--- src/rtl/prefetch_unit.sv ---
// Instruction prefetch unit: program memory feeding a small
// {instruction, pc} queue, with branch redirect and fetch halt.
module prefetch_unit #(
  parameter int          IW       = 15,
  parameter int          AW       = 8,
  parameter int          DEPTH    = 4,
  parameter int unsigned RESET_PC = 0
) (
  input  logic                       CLK_FT,
  input  logic                       RESET_N,
  input  logic                       LD_EN,
  input  logic [AW-1:0]              LD_ADDR,
  input  logic [IW-1:0]              LD_DATA,
  input  logic                       HALT,
  input  logic                       REDIR,
  input  logic [AW-1:0]              REDIR_ADDR,
  input  logic                       INST_READY,
  output logic                       INST_VALID,
  output logic [IW-1:0]              INST_OUT,
  output logic [AW-1:0]              INST_PC,
  output logic [AW-1:0]              FETCH_PC,
  output logic [$clog2(DEPTH):0]     Q_COUNT
);

  localparam int PW = $clog2(DEPTH);
  localparam int CW = PW + 1;

  logic [IW-1:0] r_mem    [2**AW];
  logic [IW-1:0] r_q_inst [DEPTH];
  logic [AW-1:0] r_q_pc   [DEPTH];

  logic [PW-1:0] r_wr_ptr;
  logic [PW-1:0] r_rd_ptr;
  logic [CW-1:0] r_count;
  logic [AW-1:0] r_fetch_pc;

  logic w_valid;
  logic w_pop;
  logic w_issue;

  assign w_valid = (r_count != '0);
  assign w_pop   = w_valid & INST_READY & ~REDIR;
  assign w_issue = ~HALT & ~LD_EN & ~REDIR &
                   ((r_count < CW'(DEPTH)) | w_pop);

  // Memory is deliberately outside reset so a program survives it
  always_ff @(posedge CLK_FT) begin
    if (LD_EN) r_mem[LD_ADDR] <= LD_DATA;
  end

  always_ff @(posedge CLK_FT) begin
    if (w_issue) begin
      r_q_inst[r_wr_ptr] <= r_mem[r_fetch_pc];
      r_q_pc[r_wr_ptr]   <= r_fetch_pc;
    end
  end

  always_ff @(posedge CLK_FT or negedge RESET_N) begin
    if (!RESET_N) begin
      r_wr_ptr   <= '0;
      r_rd_ptr   <= '0;
      r_count    <= '0;
      r_fetch_pc <= AW'(RESET_PC);
    end else if (REDIR) begin
      r_wr_ptr   <= '0;
      r_rd_ptr   <= '0;
      r_count    <= '0;
      r_fetch_pc <= REDIR_ADDR;
    end else begin
      if (w_issue) begin
        r_wr_ptr   <= r_wr_ptr + PW'(1);
        r_fetch_pc <= r_fetch_pc + AW'(1);
      end
      if (w_pop) r_rd_ptr <= r_rd_ptr + PW'(1);
      unique case ({w_issue, w_pop})
        2'b10:   r_count <= r_count + CW'(1);
        2'b01:   r_count <= r_count - CW'(1);
        default: r_count <= r_count;
      endcase
    end
  end

  // Head fields are forced to zero while empty
  assign INST_VALID = w_valid;
  assign INST_OUT   = w_valid ? r_q_inst[r_rd_ptr] : '0;
  assign INST_PC    = w_valid ? r_q_pc[r_rd_ptr] : '0;
  assign FETCH_PC   = r_fetch_pc;
  assign Q_COUNT    = r_count;

endmodule

--- config.mk ---
export PLATFORM = asap7
export DESIGN_NAME = prefetch_unit
export DESIGN_NICKNAME = d
export VERILOG_FILES = /design/src/rtl/prefetch_unit.sv
export SDC_FILE = /design/constraint.sdc
export NUM_CORES = 2
export LEC_CHECK = 0
export BUFFER_PORTS_ARGS = -buffer_cell BUFx2_ASAP7_75t_R
export CORE_MARGIN = 1.5
export CORE_UTILIZATION = 44
export CORNER = BC
export CTS_CLUSTER_SIZE = 25
export DETAILED_ROUTE_END_ITERATION = 10
export GPL_TIMING_DRIVEN = 0
export PLACE_DENSITY_LB_ADDON = 0.08
export SETUP_SLACK_MARGIN = 2.0
export SYNTH_ARGS = -nofsm -noshare
export SYNTH_HDL_FRONTEND = slang
export SYNTH_SLANG_ARGS = --single-unit
--- constraint.sdc ---
# times in ps, capacitances in fF
create_clock -name CLK_FT -period 410 [get_ports CLK_FT]
set_clock_uncertainty 10 [all_clocks]
set_input_delay 61.5 -clock CLK_FT [delete_from_list [all_inputs] [get_ports CLK_FT]]
set_output_delay 61.5 -clock CLK_FT [all_outputs]
set_load 1 [all_outputs]
==> results by stage <==
Setup path:
- The stage delay of the slowest cell on the critical path is slightly below 50 ps.
- The buffers plus inverters on the worst setup path is 7.
- In this run the worst path has a maximum fanout of 10.
- Data on the critical path is required at its endpoint by between 500 and 600 ps.
- The kind of cell adding the most delay to the critical path is compound AO/OA/AOI/OAI gates.
- The worst setup path is captured at a flip-flop.
- The cell with the largest stage delay on the worst path is AO221x2_ASAP7_75t_R.
- Data arrives at the worst endpoint at ~630 ps.
- The cell repeated most along the worst path is BUFx12f_ASAP7_75t_R.
- STA classifies the critical path startpoint as a flip-flop.
- By startpoint and endpoint, the worst setup path is classified as reg2reg.
- The signal on the critical path passes through BUFx6f > BUFx3 > INVx5 > BUFx12f > BUFx6f > BUFx12f > BUFx12f > AO21x1 > OAI21x1 > OA211x2 > AOI211x1 > AO221x2 > AO32x2 > AOI21x1.

Routing:
- The number of nets with antenna violations after detailed routing is 0.
- Dividing the detail-routed wire length by the instance count gives between 8 and 9 um.
- The number of vias per cell after detailed routing is roughly 11.
- The residual DRC count is 0.
- The routed via count is 264000.
- The first routing iteration left between 8000 and 9000 violations.
- The wire length after detailed routing is around 190000 um.
- The number of search-and-repair iterations in the first detailed-routing pass is 8.

STA:
- The final count of pins violating max slew is 0.
- Headroom to the max-slew limit came out at 7.24%.
- The post-route minimum period is 529 ps.
- Setup violations remaining at the end of the flow were counted as 70.
- For the pin with the worst max-slew slack, the measured transition is 297 ps.
- Setup repair after global routing could not meet its margin everywhere.
- Across all setup checks in the final design, the least slack found is -119 ps.
- After layout, the worst path uses 129% of the clock period.
- The fmax is between 1.5 and 2 GHz.
- The number of failing hold endpoints at the final stage is 0.

GRT:
- The maximum number of pins on one net before global-route repair is 26.
- The M4 usage is between 30% and 40%.
- The routing usage on M2 is between 50% and 60%.
- Global routing used approximately 53% of the available M3 tracks.
- The wire length of the first global-routing pass is 217000 um.
- The total global routing track utilization is about 32%.
- The number of global-route vias before repair is 177000.
- The global routing stage identified its most utilized layer as M2.
- The total overflow reported by the global router is 0.

Synthesis:
- The fraction of registers with async set/reset is less than 1%.
- The yosys synthesis warning count is 1.
- The number of flip-flops and latches in the synthesized netlist is approximately 3900.
- Averaged over all synthesized cells, the footprint is ~0.12 um^2.
- The cell area after synthesis is approximately 2600 um^2.
- The cell taking the most area after synthesis is DFFHQNx1_ASAP7_75t_R.
- After synthesis, the cell types taking the most area are DFFHQNx1_ASAP7_75t_R, AO21x1_ASAP7_75t_R, NOR2x1_ASAP7_75t_R.
- Counting distinct cell types in the post-synthesis netlist gives between 40 and 50.
- Of the post-synthesis cell area, the dominant cell type holds 43.3%.
- The portion of the post-synthesis area used by sequential elements is a little over two fifths.
- The leading register cell type out of synthesis is DFFHQNx1_ASAP7_75t_R.
- In the synthesized netlist, the number of instances is 21200.

Clock tree:
- Clock-pin slew was measured on the worst setup and hold paths at about 19 ps.
- CTS built an H-tree with a depth of 4.
- TritonCTS built the clock tree.
- The number of buffers inserted during clock tree synthesis is around 210.
- Clock latency on the worst-skew pair, taken at its later pin, is 137 ps.
- The cell at the root of the clock tree is BUFx16f_ASAP7_75t_R.
- Clock tree synthesis found a total of approximately 3900 sinks.
- The clock passes through at most 4 buffers.

Finish:
- The area added between synthesis and finish is 8.75%.
- In the final layout, the share of cells above drive strength 1 is 24.8%.
- The most common cell after layout, fill and taps aside is AO21x1_ASAP7_75t_R.
- For this run, the post-layout net count is 22000.
- The repair_antennas step left the layout with diodes totalling 0.
- In the layout the commonest cells are AO21x1_ASAP7_75t_R, DFFHQNx1_ASAP7_75t_R, NOR2x1_ASAP7_75t_R, BUFx2_ASAP7_75t_R, NAND2x1_ASAP7_75t_R.
- For this run, the share of the core covered by cells in the final layout is between 40% and 50%.
- The count of placed standard cells in the final layout, fillers left out is ~23000.
- Fill cells in the final layout number between 30000 and 40000.
- In the final layout, the multi-input gates occupy between 1000 and 1500 um^2.
- Registers take approximately 1200 um^2.

Power and ir drop:
- Across the VDD grid, the largest voltage drop is a little under 9000 uV.
- The total power of the final layout is about 45000 uW.
- The power per standard cell area is 15800 nW/um^2.
- The leakage power of the design is roughly 1.9 uW.

Die:
- The floorplan has 286 rows.
- The effective utilization at floorplan is 44.2%.
- In this run the vertical extent of the chip is approximately 80 um.
- The die width is just over 80 um.
- The area of the placeable core is ~6000 um^2.
- The number of placed I/O pins is 72.
- The die covers roughly 6500 um^2.

Placed design:
- The last weighted congestion value of the routability-driven placer is 0.811.
- OpenSTA, run right after detailed placement, puts the worst setup slack at -194 ps.
- The port buffer count is just over 50.
- The HPWL reported at the end of detailed placement is about 120000 um.
- After detailed placement, the design holds a cell count of about 22000.

Min path:
- In this run the worst hold path is classified as in2reg.

Flow run:
- The tool flagged a number of max-cap violations equal to 0.

Run status:
- The flow ran to the end, but the final reports show violations.
- The final reports fail on setup timing.
[power by group]
group / total [uW] / switching, uW / internal [uW]
registers: 17700 / 1100 / 16600
clock network: 14600 / 5980 / 8610
logic: 13100 / 8360 / 4760
[worst min-delay path, stage by stage]
cell	delay (ps)
BUFx2_ASAP7_75t_R	17
AND2x2_ASAP7_75t_R	29
AND3x1_ASAP7_75t_R	22
BUFx2_ASAP7_75t_R	25
AO21x1_ASAP7_75t_R	19
[sequential cells by signal, summed over array words and instances (netlist names)]
name / count
r_mem: 3840
r_wr_ptr: 2
r_q_inst: 60
r_q_pc: 32
Q_COUNT: 3
r_rd_ptr: 2
FETCH_PC: 8
[cells by family after synthesis]
logic type,synth area share [%]
AOI/OAI and AO/OA,24.4
and+or+nand+nor,23.6
DFF,43.5
adders and majority gates,0.00771
buffers and inverters,8.42
other,0.00165
xor gates and xnor gates,0.0484
[worst paths after layout]
| kind | from | to | slack [ps] | cells past startpoint |
|---|---|---|---|---|
| setup / recovery | FETCH_PC[0]$_DFFE_PN0P_ | r_q_inst[2][7]$_DFFE_PP_ | -119 | 14 |
| hold / removal | LD_ADDR[0] | r_mem[41][4]$_DFFE_PP_ | 24 | 5 |
| setup reg to reg | FETCH_PC[0]$_DFFE_PN0P_ | r_q_inst[2][7]$_DFFE_PP_ | -119 | 14 |
| hold reg to reg | r_q_pc[2][7]$_DFFE_PP_ | r_q_pc[2][7]$_DFFE_PP_ | 28 | 1 |
| max in group asynchronous | RESET_N | FETCH_PC[7]$_DFFE_PN0P_ | 335 | 10 |
| min in group asynchronous | RESET_N | r_rd_ptr[1]$_DFFE_PN0P_ | 33 | 10 |
[synthesized netlist by cell type, types with 99 or more instances]
cell	instances
OR3x1_ASAP7_75t_R	495
NAND2x1_ASAP7_75t_R	1759
BUFx3_ASAP7_75t_R	101
INVx1_ASAP7_75t_R	1617
OA211x2_ASAP7_75t_R	1642
DFFHQNx1_ASAP7_75t_R	3932
OR4x1_ASAP7_75t_R	99
NOR2x1_ASAP7_75t_R	3932
OAI22x1_ASAP7_75t_R	118
BUFx2_ASAP7_75t_R	1933
AO21x1_ASAP7_75t_R	4283
AND3x1_ASAP7_75t_R	175
AND2x2_ASAP7_75t_R	475
OA21x2_ASAP7_75t_R	155
[final cells by class]
| cell class | instances | share of cell area, % |
|---|---|---|
| Clock inverter | 45 | 0.179 |
| Tie cell | 15 | 0.0228 |
| Multi-Input combinational cell | 13600 | 44.3 |
| Timing Repair Buffer | 487 | 1.57 |
| Tap cell | 1004 | 1.02 |
| Inverter | 1619 | 2.47 |
| Clock buffer | 350 | 4.09 |
| Buffer | 2051 | 6.36 |
| Sequential cell | 3947 | 40.0 |
[per-layer routing]
layer  share of wire, %  wire length (um)  vias up
M7                 0.26               475        -
M6                  2.3              4230      149
M5                   11             21300     1855
M4                   24             44600     9078
M3                   38             70300    37800
M2                   24             45300   143000
M1                    -                 -    71700
[through the flow]
step                      TNS (ps)  hold WS (ps)  instance area, um^2
final                        -6455          23.9                 2880
after global routing         -4035          19.8                 2880
after global placement      -21420          27.7                 2680
after detailed placement    -20858          27.9                 2680
after CTS                    -4733         0.456                 2850
after floorplan                  0          26.8                 2650
[what timing repair did]
action | 4_1_cts | 5_1_grt
gates cloned | 2 | 4
setup buffers | 133 | 126
endpoints found under the hold margin | 1859 | 0
endpoints found under the setup margin | 88 | 67
resized for setup | 752 | 696
hold buffers | 172 | 0
pin swaps | 48 | 99
Note: power is estimated with default switching activity, not from simulation.
